[src/rtl/encoder_pkg.sv]
// Shared constants and helpers for the 8-to-3 priority encoder and its 3-to-8 decoder sibling.
// Latency: none (types, constants and pure functions only).
// Backpressure: not applicable.
package encoder_pkg;

    // Number of request lines and the width of the encoded index.
    localparam int N  = 8;
    localparam int W  = 3;
    // Width of a population count of an N-bit vector (0..8 needs 4 bits).
    localparam int CW = 4;

    typedef logic [N-1:0]  vec_t;
    typedef logic [W-1:0]  code_t;
    typedef logic [CW-1:0] cnt_t;

    // Index of the highest set bit; bit 7 has the highest priority.
    // An all-zero vector yields 0, so callers must qualify it with |v.
    function automatic code_t prio_idx(input vec_t v);
        code_t r;
        r = '0;
        for (int i = 0; i < N; i++) begin
            if (v[i]) begin
                r = code_t'(i);
            end
        end
        return r;
    endfunction

    // Number of set bits in an 8-bit vector, 0..8.
    function automatic cnt_t popcnt8(input vec_t v);
        cnt_t c;
        c = '0;
        for (int i = 0; i < N; i++) begin
            c = c + cnt_t'(v[i]);
        end
        return c;
    endfunction

endpackage

[src/rtl/encoder_8_3_pending_if.sv]
// Request/handshake bundle between the pending encoder and its consumer.
// Latency: none (wiring only).
// Backpressure: consumer holds ready low to freeze the offered code.
//
// Signals:
//   req      requester -> encoder  level request lines
//   ready    consumer  -> encoder  accept the offered code
//   valid    encoder   -> consumer code is meaningful
//   code     encoder   -> consumer index of the offered request
//   pending  encoder   -> status   sticky pending register
//   pend_cnt encoder   -> status   popcount of pending
interface encoder_8_3_pending_if
    import encoder_pkg::*;
();
    vec_t  req;
    logic  ready;
    logic  valid;
    code_t code;
    vec_t  pending;
    cnt_t  pend_cnt;

    // Encoder side.
    modport master (
        input  req,
        input  ready,
        output valid,
        output code,
        output pending,
        output pend_cnt
    );

    // Requester/consumer side.
    modport slave (
        output req,
        output ready,
        input  valid,
        input  code,
        input  pending,
        input  pend_cnt
    );

endinterface

[src/rtl/prio_enc_8_3.sv]
// Combinational 8-to-3 priority encoder, bit 7 highest priority.
// Latency: zero cycles (pure combinational).
// Backpressure: none; any qualifies idx (idx is 0 when nothing is set).
//
// Ports:
//   vec  in  8-bit vector to encode
//   idx  out index of the highest set bit
//   any  out at least one bit of vec is set
module prio_enc_8_3
    import encoder_pkg::*;
(
    input  vec_t  vec,
    output code_t idx,
    output logic  any
);

    assign idx = prio_idx(vec);
    assign any = |vec;

endmodule

[src/rtl/encoder_8_3_pending.sv]
// Sequential 8-to-3 priority encoder: rising edges on req become sticky pending bits,
// latency: a rise sampled at edge k sets pending at edge k and is offered from edge k+1,
// backpressure: valid & ~ready freezes code/valid and nothing leaves pending meanwhile.
//
// Ports:
//   clk  system clock, all state on its rising edge
//   rst  asynchronous active-high reset
//   bus  master modport: req/ready in; valid/code/pending/pend_cnt out
module encoder_8_3_pending
    import encoder_pkg::*;
(
    input  logic                        clk,
    input  logic                        rst,
    encoder_8_3_pending_if.master       bus
);

    vec_t  req_q;
    vec_t  pend_q;
    vec_t  pend_nxt;
    vec_t  rise;
    vec_t  take;
    logic  valid_q;
    code_t code_q;
    cnt_t  cnt_q;

    code_t top_idx;
    logic  top_any;
    logic  slot_free;
    logic  load;

    // One event per 0->1 transition. req_q clears on reset, so a line
    // already high when reset releases is seen as a rise on the first edge.
    assign rise = bus.req & ~req_q;

    prio_enc_8_3 u_prio (
        .vec (pend_q),
        .idx (top_idx),
        .any (top_any)
    );

    // The slot can take a new code when it is empty or being accepted now.
    assign slot_free = ~valid_q | bus.ready;
    assign load      = slot_free & top_any;

    always_comb begin
        take = '0;
        if (load) begin
            take[top_idx] = 1'b1;
        end
    end

    // A fresh rise on the bit being taken keeps it pending, so the same
    // index is offered again later rather than being lost.
    assign pend_nxt = rise | (pend_q & ~take);

    always_ff @(posedge clk or posedge rst) begin
        if (rst) begin
            req_q   <= '0;
            pend_q  <= '0;
            valid_q <= 1'b0;
            code_q  <= '0;
            cnt_q   <= '0;
        end else begin
            req_q  <= bus.req;
            pend_q <= pend_nxt;
            // Counting the next-state vector keeps pend_cnt in step with pending.
            cnt_q  <= popcnt8(pend_nxt);
            if (slot_free) begin
                valid_q <= top_any;
                // code keeps its last value when the slot empties.
                if (top_any) begin
                    code_q <= top_idx;
                end
            end
        end
    end

    assign bus.valid    = valid_q;
    assign bus.code     = code_q;
    assign bus.pending  = pend_q;
    assign bus.pend_cnt = cnt_q;

endmodule

[src/flat_wrapper.sv]
// flat-port wrapper written by rule: the top's interface ports become plain ports
module encoder_8_3_pending_flat import encoder_pkg::*;
  (clk, rst, bus_req, bus_ready, bus_valid, bus_code, bus_pending, bus_pend_cnt);
  encoder_8_3_pending_if bus_i ();
  input  logic clk;
  input  logic rst;
  input wire logic [$bits(bus_i.req)-1:0] bus_req;
  input wire logic [$bits(bus_i.ready)-1:0] bus_ready;
  output wire logic [$bits(bus_i.valid)-1:0] bus_valid;
  output wire logic [$bits(bus_i.code)-1:0] bus_code;
  output wire logic [$bits(bus_i.pending)-1:0] bus_pending;
  output wire logic [$bits(bus_i.pend_cnt)-1:0] bus_pend_cnt;
  assign bus_i.req = bus_req;
  assign bus_i.ready = bus_ready;
  assign bus_valid = bus_i.valid;
  assign bus_code = bus_i.code;
  assign bus_pending = bus_i.pending;
  assign bus_pend_cnt = bus_i.pend_cnt;
  encoder_8_3_pending u_core (.clk(clk), .rst(rst), .bus(bus_i));
endmodule
[config.mk]
export PLATFORM = ihp-sg13g2
export DESIGN_NAME = encoder_8_3_pending_flat
export DESIGN_NICKNAME = d
export VERILOG_FILES = /design/src/rtl/encoder_pkg.sv /design/src/rtl/encoder_8_3_pending_if.sv /design/src/rtl/prio_enc_8_3.sv /design/src/rtl/encoder_8_3_pending.sv /design/src/flat_wrapper.sv
export SDC_FILE = /design/constraint.sdc
export NUM_CORES = 1
export LEC_CHECK = 0
export ABC_AREA = 1
export BUFFER_PORTS_ARGS = -buffer_cell sg13g2_buf_4
export CAP_MARGIN = 15
export CORE_MARGIN = 20
export CORE_UTILIZATION = 40
export DETAILED_ROUTE_END_ITERATION = 8
export GPL_TIMING_DRIVEN = 1
export SYNTH_ARGS = -nofsm -noshare
export SYNTH_HDL_FRONTEND = slang
export SYNTH_HIERARCHICAL = 1
export SYNTH_SLANG_ARGS = --single-unit
[constraint.sdc]
create_clock -name clk -period 1.96 [get_ports clk]
set_clock_uncertainty 0.1 [all_clocks]
set_input_delay 0.098 -clock clk [delete_from_list [all_inputs] [get_ports clk]]
set_output_delay 0.098 -clock clk [all_outputs]
set_load 0.1 [all_outputs]
==> impl_metrics.ini, run 1 <==
[setup_path]
cp.required_ns = 1.94
crit_path_max_fanout = 4
worstPathArrival_ns = 1.98
cp-start-kind = flip-flop
crit_type = reg2reg
critPathCaptureType = flip-flop

[route]
finalWirelength_um = 4230
drc = 0
drt_pre_antenna_iters = 4
avgRoutedWirePerCell_um = 20.3
num_vias = 1094
viasPerCell = 5.23
ant_nets = 0
drt_iter0_drc = 80

[run_status]
outcome = finished, violations left
violations = setup timing

[placed_design]
hpwlAfterDp_um = 3280
gp_congestion = 0.482
portBuffers = 26

[timing]
drv_slew = 0
setup_tns_ns = -0.0626
timing.final.crit_share = 1.02
fanout_violations = 0
slew_headroom = 0.912
rsz0062_at_grt = yes
hold_violations = 0
post-route-min-period_ns = 2.00
fmax_ghz = 0.500
setup_slack_ns = -0.0402
setup_viol = 2
worst_pin_slew_ns = 0.220

[yosys]
ys_seq_elements = 24
synth_top_area_share = 0.526
synth.area.top_cells = dfrbpq_1 53%, nand2_1 7.1%, inv_1 6.3%
yosysUniqueCellTypes = 22
syn_area_sq_um = 2240
yosysSeqAreaShare = 0.526
yosysTopAreaCell = dfrbpq_1
synth_cells = 146
syn-mean-instance-area_sq_um = 15.3
synth_warnings = 5
synth_fp_nets = 157

[power_and_ir_drop]
vdd_drop_max_v = 0.00326
power_density_nw_per_um2 = 603
p_leak_nw = 165

[clock_network]
htreeDepth = 2
cts_sinks = 24
root_buffer = buf_4
clk_latency_ns = 0.19
clk_path_buf_depth = 2
cts_tree = built
clk_pin_slew_ns = 0.05
numCtsBuffers = 5

[finish]
multi_input_area_sq_um = 882
n_antenna_cell = 0
drive_gt1_frac = 0.349
final_cell_mix = 31 x buf_4, 26 x inv_1, 22 x buf_1
num-nets-final = 219
regArea_sq_um = 1190
final_common_cell = buf_4
areaGrowthSynthToFinish_pct = 35.2
nFillCells = 301
final_util = 0.566

[floorplanning]
die_h_um = 115
die_area_sq_um = 13200
core-area_sq_um = 5340
die_w_um = 115
rows = 19
well_tap_count = 0
io_pins = 27
initial_core_util = 0.418

[global_route]
grt_antenna_before_repair = 0
grt_max_degree = 9
grt-ovfl-total = 0
grt_pass1_wl_um = 6680
grt_pass1_vias = 1073
gr-usage-all-layers = 0.0483

[flow_run]
drv_cap = 0

[worst_hold_path]
hold_path_class = in2reg
logic make-up after synthesis:
| group | Yosys count | share of synthesized area |
|---|---|---|
| simple gates | 72 | 0.300 |
| flops | 24 | 0.526 |
| compound gates | 15 | 0.0689 |
| buf+inv | 32 | 0.0860 |
| xor+xnor | 3 | 0.0195 |
cells in the mapped netlist:
master,number
a21o_1,1
a21oi_1,7
a21oi_2,1
a22oi_1,5
dfrbpq_1,24
inv_1,26
inv_2,4
inv_4,2
nand2_1,22
nand2_2,12
nand2b_1,5
nand2b_2,4
nand3_1,14
nand4_1,2
nor2_1,3
nor2_2,5
nor2b_1,3
nor2b_2,1
nor4_1,1
o21ai_1,1
xnor2_1,2
xor2_1,1
final cells by class:
class | count | area share
timing repair buffer | 55 | 0.220
sequential | 24 | 0.394
multi-input combinational | 90 | 0.292
clock buffer | 8 | 0.0312
inverter | 32 | 0.0636
critical path, stage by stage (launching register included):
cell	delay, ns
dfrbpq_2	0.22
inv_2	0.04
nand2_2	0.03
nand2_2	0.05
nand2_2	0.03
nand2_2	0.04
nand2_2	0.03
nand2_2	0.06
inv_1	0.04
nand4_1	0.16
nand2_1	0.08
nand2_2	0.07
nand2_2	0.06
nand3_1	0.13
nand3_1	0.08
nand3_1	0.15
nand3_1	0.10
nand2_1	0.06
nand2_1	0.05
nand2_2	0.06
nor2b_2	0.07
nand2_1	0.07
nand2_1	0.04
nand2_1	0.05
nand2_1	0.03
sequential cells by signal, indices dropped and copies added, names as in the netlist:
name / count
u_core/bus.pending: 8
u_core/bus.pend_cnt: 4
u_core/bus.valid: 1
u_core/req_q: 8
u_core/bus.code: 3
metal layers:
layer | global-route usage | vias to the layer above | routed length (um)
Metal5 | 0 | - | 0
Metal4 | 0 | 0 | 191
Metal3 | 0.0696 | 34 | 1650
Metal2 | 0.132 | 460 | 2400
Metal1 | - | 600 | -
final timing paths:
| check | from | end | slack (ns) | cells after the start |
|---|---|---|---|---|
| max reg2reg | u_core/bus.pending[2]$_DFF_PP0_ | u_core/bus.pend_cnt[2]$_DFF_PP0_ | -0.04 | 24 |
| min reg2reg | u_core/bus.code[1]$_DFFE_PP0P_ | u_core/bus.code[1]$_DFFE_PP0P_ | 0.21 | 2 |
| min | bus_ready | u_core/bus.valid$_DFFE_PP0P_ | 0.03 | 4 |
| min in group asynchronous | rst | u_core/bus.pending[3]$_DFF_PP0_ | 0.13 | 2 |
| max in group asynchronous | rst | u_core/req_q[1]$_DFF_PP0_ | 1.33 | 3 |
| max | u_core/bus.pending[2]$_DFF_PP0_ | u_core/bus.pend_cnt[2]$_DFF_PP0_ | -0.04 | 24 |
power breakdown:
part / total (W) / internal, W / switching, W
Clock: 0.000220 / 0.000111 / 0.000109
Sequential: 0.000802 / 0.000775 / 0.0000272
Combinational: 0.000800 / 0.000262 / 0.000539
Total: 0.00182 / 0.00115 / 0.000675
repair_timing:
action | in CTS | in global routing
setup buffers | 3 | 3
gates resized for setup | 2 | 2
pin swaps | 9 | 8
setup endpoints to repair | 2 | 4
endpoints found under the hold margin | 8 | 0
hold buffers | 8 | 0
metrics by stage:
step | hold slack (ns) | power (W) | instance area (sq um) | worst slack, ns | cells
final | 0.0312 | 0.00182 | 3020 | -0.0402 | 209
after global routing | 0.0267 | 0.00192 | 3020 | -0.227 | 209
after CTS | 0.0216 | 0.00184 | 2990 | -0.00622 | 206
after detailed placement | 0.0937 | 0.00160 | 2740 | -0.0377 | 187
after global placement | 0.0929 | 0.00158 | 2740 | 0.0240 | 187
after floorplan | 0.0302 | 0.00138 | 2250 | -0.0505 | 146
(Power assumes the default switching activity.)
==> run 2, diff against run 1 <==
==> constraint.sdc (replaced) <==
create_clock -name clk -period 1.7 [get_ports clk]
set_clock_uncertainty 0.1 [all_clocks]
set_input_delay 0.085 -clock clk [delete_from_list [all_inputs] [get_ports clk]]
set_output_delay 0.085 -clock clk [all_outputs]
set_load 0.1 [all_outputs]
==> impl_metrics.ini, run 2 (synthesized netlist as in run 1, its figures left out) <==
[run_status]
outcome = finished, violations left
violations = setup timing

[setup_path]
crit_type = reg2reg
cp-start-kind = flip-flop
rr_worst_depth = 23
cp_cell_sequence = inv_2 -> nand2_2 -> nand2_2 -> nand2_2 -> nand2_2 -> nand2_2 -> nand2_2 -> inv_2 -> nand4_1 -> nand2_1 -> nand2_2 -> nand2_2 -> nand3_1 -> nand3_1 -> nand3_1 -> buf_2 -> nand3_1 -> a21oi_2 -> xnor2_1 -> nand2_1 -> nand2_1 -> nand2_1 -> nand2_1
path_buf_inv = 3
rr_startpoint = u_core/bus.pending[2]$_DFF_PP0_
crit_top_cell = nand2_2
slowest_delay_ns = 0.21
worstPathArrival_ns = 2.01
crit_path_start = u_core/bus.pending[2]$_DFF_PP0_
r2r_setup_slack_ns = -0.33
critical-path-top-delay-family = simple AND/OR/NAND/NOR gates
crit_path_max_fanout = 4
worst_path_max_delay_cell = dfrbpq_2
critPathCaptureType = flip-flop
cp.required_ns = 1.68
worst_r2r_endpoint = u_core/bus.pend_cnt[2]$_DFF_PP0_

[power_and_ir_drop]
swShare = 0.374
power.internal_w = 0.00137
power_w = 0.00219
seq_power_share = 0.423
clock_power_share = 0.118
vdd_drop_max_v = 0.00771
combPwrFrac = 0.459
p_leak_nw = 157
p_sw_w = 0.000819
power_density_nw_per_um2 = 687

[floorplanning]
rows = 19
io_pins = 27
initial_core_util = 0.418
die_h_um = 115
die_w_um = 115
core-area_sq_um = 5340
die_area_sq_um = 13200
well_tap_count = 0

[route]
ant_nets = 0
finalWirelength_um = 4560
dr_wl_metal3_um = 1720
wl_metal2_um = 2560
avgRoutedWirePerCell_um = 20.3
metal4_length_um = 278
num_vias = 1158
viasPerCell = 5.15
drt_iter0_drc = 77
drt_pre_antenna_iters = 4
drc = 0

[clock_network]
cts_tree = built
clk_path_buf_depth = 2
clk_pin_slew_ns = 0.05
clk_latency_ns = 0.20
cts_sinks = 24
root_buffer = buf_4
numCtsBuffers = 5
htreeDepth = 2

[global_route]
top_usage_layer = Metal2
metal4_usage = 0
grt_max_degree = 9
gr-usage-all-layers = 0.0507
grt_util_metal3 = 0.0705
grt_pass1_wl_um = 7080
grt_antenna_before_repair = 0
grt_pass1_vias = 1128
grt-ovfl-total = 0
grt_use_metal2 = 0.141

[timing]
rsz0062_at_grt = yes
setup_viol = 4
drv_slew = 0
fmax_ghz = 0.493
post-route-min-period_ns = 2.03
hold_violations = 0
setup_slack_ns = -0.329
slew_headroom = 0.908
worst_pin_slew_ns = 0.231
fanout_violations = 0
timing.final.crit_share = 1.19

[placed_design]
dp_cells = 204
hpwlAfterDp_um = 3500
portBuffers = 26
gp_congestion = 0.482

[finish]
areaGrowthSynthToFinish_pct = 42.5
n_antenna_cell = 0
final_cell_mix = 33 x buf_1, 31 x buf_4, 25 x inv_1
layout.cells.non_filler = 225
multi_input_area_sq_um = 916
regArea_sq_um = 1190
final_common_cell = buf_1
num-nets-final = 235
nFillCells = 296
drive_gt1_frac = 0.378

[flow_run]
drv_cap = 0

[worst_hold_path]
min_to = u_core/bus.valid$_DFFE_PP0P_
worstHoldStart = bus_ready
whs_path_depth = 4
hold_path_class = in2reg
==> run 2: cell count changes in the layout (fill, tap and decap cells not counted), sizes merged <==
cell,before,now
buf,55,71
==> run 2: worst register-to-register path: stages (launching register included) <==
cell      delay (ns)
dfrbpq_2        0.21
inv_2           0.03
nand2_2         0.03
nand2_2         0.05
nand2_2         0.04
nand2_2         0.05
nand2_2         0.03
nand2_2         0.06
inv_2           0.03
nand4_1         0.16
nand2_1         0.08
nand2_2         0.07
nand2_2         0.06
nand3_1         0.12
nand3_1         0.08
nand3_1         0.13
buf_2           0.12
nand3_1         0.05
a21oi_2         0.08
xnor2_1         0.11
nand2_1         0.07
nand2_1         0.05
nand2_1         0.05
nand2_1         0.03
==> run 2: through the flow <==
| stage | util | setup slack [ns] | area, sq um | hold slack, ns | TNS, ns |
|---|---|---|---|---|---|
| after floorplan | - | -0.311 | 2250 | 0.0172 | -0.994 |
| after global placement | 0.536 | -0.181 | 2860 | 0.0801 | -0.624 |
| after detailed placement | 0.536 | -0.308 | 2860 | 0.0811 | -1.05 |
| after CTS | 0.584 | -0.268 | 3120 | 0.0156 | -0.862 |
| after global routing | 0.596 | -0.514 | 3180 | 0.0252 | -1.86 |
| final | 0.596 | -0.329 | 3180 | 0.0216 | -1.13 |
==> run 2: layout make-up <==
| type | count | share of cell area |
|---|---|---|
| Sequential cell | 24 | 0.374 |
| Timing Repair Buffer | 71 | 0.248 |
| Multi-Input combinational cell | 90 | 0.288 |
| Clock buffer | 8 | 0.0296 |
| Inverter | 32 | 0.0610 |
==> run 2: power groups by stage <==
| stage | registers (W) | logic, W | clock network (W) |
|---|---|---|---|
| global placement | 0.000934 | 0.000922 | 0 |
| floorplan | 0.00128 | 0.000311 | 0 |
| finish | 0.000926 | 0.00100 | 0.000259 |
| CTS | 0.000927 | 0.000978 | 0.000262 |
| detailed placement | 0.000936 | 0.000941 | 0 |
| global route | 0.000934 | 0.00107 | 0.000285 |
==> run 2: worst max path at each step <==
stage | end | slack, ns | depth (start not counted)
2_1_floorplan | u_core/bus.pend_cnt[2]$_DFF_PP0_ | -0.31 | 22
3_3_place_gp | u_core/bus.pend_cnt[1]$_DFF_PP0_ | -0.18 | 23
3_5_place_dp | u_core/bus.pend_cnt[2]$_DFF_PP0_ | -0.31 | 23
4_1_cts | u_core/bus.pend_cnt[1]$_DFF_PP0_ | -0.27 | 20
5_1_grt | u_core/bus.pend_cnt[2]$_DFF_PP0_ | -0.51 | 23
6_report | u_core/bus.pend_cnt[2]$_DFF_PP0_ | -0.33 | 23
==> run 2: what timing repair did <==
action / CTS / global route
setup buffers: 3 / 3
resized for setup: 3 / 10
hold buffers: 8 / 0
endpoints found under the hold margin: 8 / 0
setup endpoints to repair: 4 / 4
pin swaps: 4 / 7
==> run 2: routing by layer <==
layer / vias up / share of wire
Metal3: 33 / 0.38
Metal5: - / 0
Metal4: 0 / 0.061
Metal1: 631 / -
Metal2: 494 / 0.56
==> run 3, diff against run 2 <==
--- a/config.mk
+++ b/config.mk
@@ -5,7 +5,7 @@
 export SDC_FILE = /design/constraint.sdc
 export NUM_CORES = 1
 export LEC_CHECK = 0
-export ABC_AREA = 1
+export ABC_AREA = 0
 export BUFFER_PORTS_ARGS = -buffer_cell sg13g2_buf_4
 export CAP_MARGIN = 15
 export CORE_MARGIN = 20
==> impl_metrics.ini, run 3 <==
[run_status]
outcome = finished, violations left
violations = setup timing

[power_and_ir_drop]
power_density_nw_per_um2 = 636
p_leak_nw = 145
vdd_drop_max_v = 0.00397

[route]
finalWirelength_um = 5200
num_vias = 1371
wl_metal2_um = 2900
drc = 0
dr_wl_metal3_um = 2130
avgRoutedWirePerCell_um = 21.0
drt_iter0_drc = 71
viasPerCell = 5.53
ant_nets = 0
top_layer = Metal4
drt_pre_antenna_iters = 4
metal4_length_um = 163

[global_route]
grt_max_degree = 9
grt-ovfl-total = 0
grt_antenna_before_repair = 0
gr-usage-all-layers = 0.0555
grt_pass1_vias = 1380
grt_pass1_wl_um = 8430

[finish]
num-nets-final = 258
nFillCells = 305
n_antenna_cell = 0
final_cell_mix = 66 x buf_1, 31 x buf_4, 17 x dfrbpq_1
finalInstanceArea_sq_um = 3440
final_common_cell = buf_1
areaGrowthSynthToFinish_pct = 48.4
drive_gt1_frac = 0.210

[setup_path]
cp-start-kind = flip-flop
rr_worst_depth = 11
critPathCaptureType = flip-flop
crit_path_max_fanout = 5
r2r_setup_slack_ns = -0.34
cp.required_ns = 1.67
crit_path_start = u_core/bus.pending[6]$_DFF_PP0_
worstPathArrival_ns = 2.01
crit_type = reg2reg
cp-endpoint = u_core/bus.pend_cnt[2]$_DFF_PP0_
rr_startpoint = u_core/bus.pending[6]$_DFF_PP0_
worst_r2r_endpoint = u_core/bus.pend_cnt[2]$_DFF_PP0_

[clock_network]
clk_pin_slew_ns = 0.05
htreeDepth = 2
root_buffer = buf_4
cts_tree = built
cts_sinks = 24
clk_latency_ns = 0.19
clk_path_buf_depth = 2
numCtsBuffers = 5

[timing]
hold_violations = 0
worst_pin_slew_ns = 0.228
post-route-min-period_ns = 2.04
fmax_ghz = 0.490
fanout_violations = 0
rsz0062_at_grt = yes
setup_tns_ns = -1.30
setup_slack_ns = -0.339
slew_headroom = 0.909
setup_viol = 4
drv_slew = 0
timing.final.crit_share = 1.20

[floorplanning]
die_area_sq_um = 13500
core-area_sq_um = 5450
initial_core_util = 0.426
die_h_um = 116
die_w_um = 116
well_tap_count = 0
rows = 19
io_pins = 27

[yosys]
syn-mean-instance-area_sq_um = 16.6
synth.cells.most_frequent = 24 x dfrbpq_1, 15 x inv_1, 14 x o21ai_1
synth_cells = 140
synth.most_common_cell = dfrbpq_1
yosysUniqueCellTypes = 29
synth_fp_nets = 151
ys_seq_elements = 24
synth.area.top_cells = dfrbpq_1 51%, o21ai_1 5.5%, a21o_1 3.8%
yosysTopAreaCell = dfrbpq_1
syn_area_sq_um = 2320
yosysSeqAreaShare = 0.507
ys.flop_type = dfrbpq_1
synth_warnings = 5
synth_top_area_share = 0.507

[placed_design]
hpwlAfterDp_um = 3940
placed_cell_area_sq_um = 3080
portBuffers = 26
gp_congestion = 0.539

[worst_hold_path]
hold_path_class = in2reg

[flow_run]
drv_cap = 0
## run 3: layer usage
layer / up-vias / GRT usage
Metal4: 0 / 0.00140
Metal5: - / 0
Metal2: 614 / 0.151
Metal3: 28 / 0.0792
Metal1: 729 / -
## run 3: logic make-up (layout without fill, tap and decap cells)
| logic type | Yosys count | after routing | synth area share |
|---|---|---|---|
| XOR/XNOR | 5 | 5 | 0.0313 |
| flip-flops | 24 | 24 | 0.507 |
| buffers and inverters | 15 | 123 | 0.0352 |
| AO/OA/AOI/OAI | 35 | 35 | 0.158 |
| multiplexers | 2 | 2 | 0.0157 |
| AND/OR/NAND/NOR | 59 | 59 | 0.253 |
## run 3: worst min-delay path by stage
stage	cells past startpoint	start	end	slack (ns)
final	3	bus_ready	u_core/bus.valid$_DFFE_PP0P_	0.05
after global routing	3	bus_ready	u_core/bus.valid$_DFFE_PP0P_	0.05
after CTS	3	bus_ready	u_core/bus.valid$_DFFE_PP0P_	0.04
after detailed placement	1	bus_req[2]	u_core/req_q[2]$_DFF_PP0_	0.08
after global placement	1	bus_req[4]	u_core/req_q[4]$_DFF_PP0_	0.08
after floorplan	0	bus_req[0]	u_core/req_q[0]$_DFF_PP0_	0.02
## run 3: final cells by class
| cell class | instances | area (sq um) | area share |
|---|---|---|---|
| Sequential cell | 24 | 1190 | 0.345 |
| Multi-Input combinational cell | 101 | 1080 | 0.315 |
| Timing Repair Buffer | 100 | 992 | 0.289 |
| Clock buffer | 8 | 94.3 | 0.0274 |
| Inverter | 15 | 81.6 | 0.0237 |
## run 3: report_power, final
part           internal (W)  total [W]  switching (W)
registers          0.000885   0.000916      0.0000311
logic              0.000388    0.00102       0.000628
clock network      0.000128   0.000257       0.000128
total               0.00140    0.00219       0.000787
## run 3: metrics by stage
| stage | power, W | hold WS (ns) | worst slack [ns] | util | std cells |
|---|---|---|---|---|---|
| after global placement | 0.00186 | 0.0797 | -0.248 | 0.565 | 216 |
| after global routing | 0.00229 | 0.0532 | -0.467 | 0.632 | 248 |
| after detailed placement | 0.00188 | 0.0800 | -0.304 | 0.565 | 216 |
| final | 0.00219 | 0.0500 | -0.339 | 0.632 | 248 |
| after CTS | 0.00219 | 0.0393 | -0.313 | 0.625 | 244 |
| after floorplan | 0.00157 | 0.0172 | -0.459 | - | 140 |
## run 3: repair_timing
action                                  in CTS  in global routing
resized for setup                            2                  2
hold buffers                                 8                  0
endpoints found under the hold margin        8                  0
pin swaps                                   13                 18
cloned                                       0                  0
endpoints found under the setup margin       4                  4
setup buffers                               12                  4
## run 3: critical path: stages, from the launching register on
cell	delay, ns
dfrbpq_2	0.20
or4_1	0.22
nand2b_1	0.17
nand2_1	0.07
o21ai_1	0.13
a221oi_1	0.21
or3_2	0.14
and2_1	0.09
xnor2_1	0.14
xor2_1	0.21
and4_1	0.19
a221oi_1	0.04
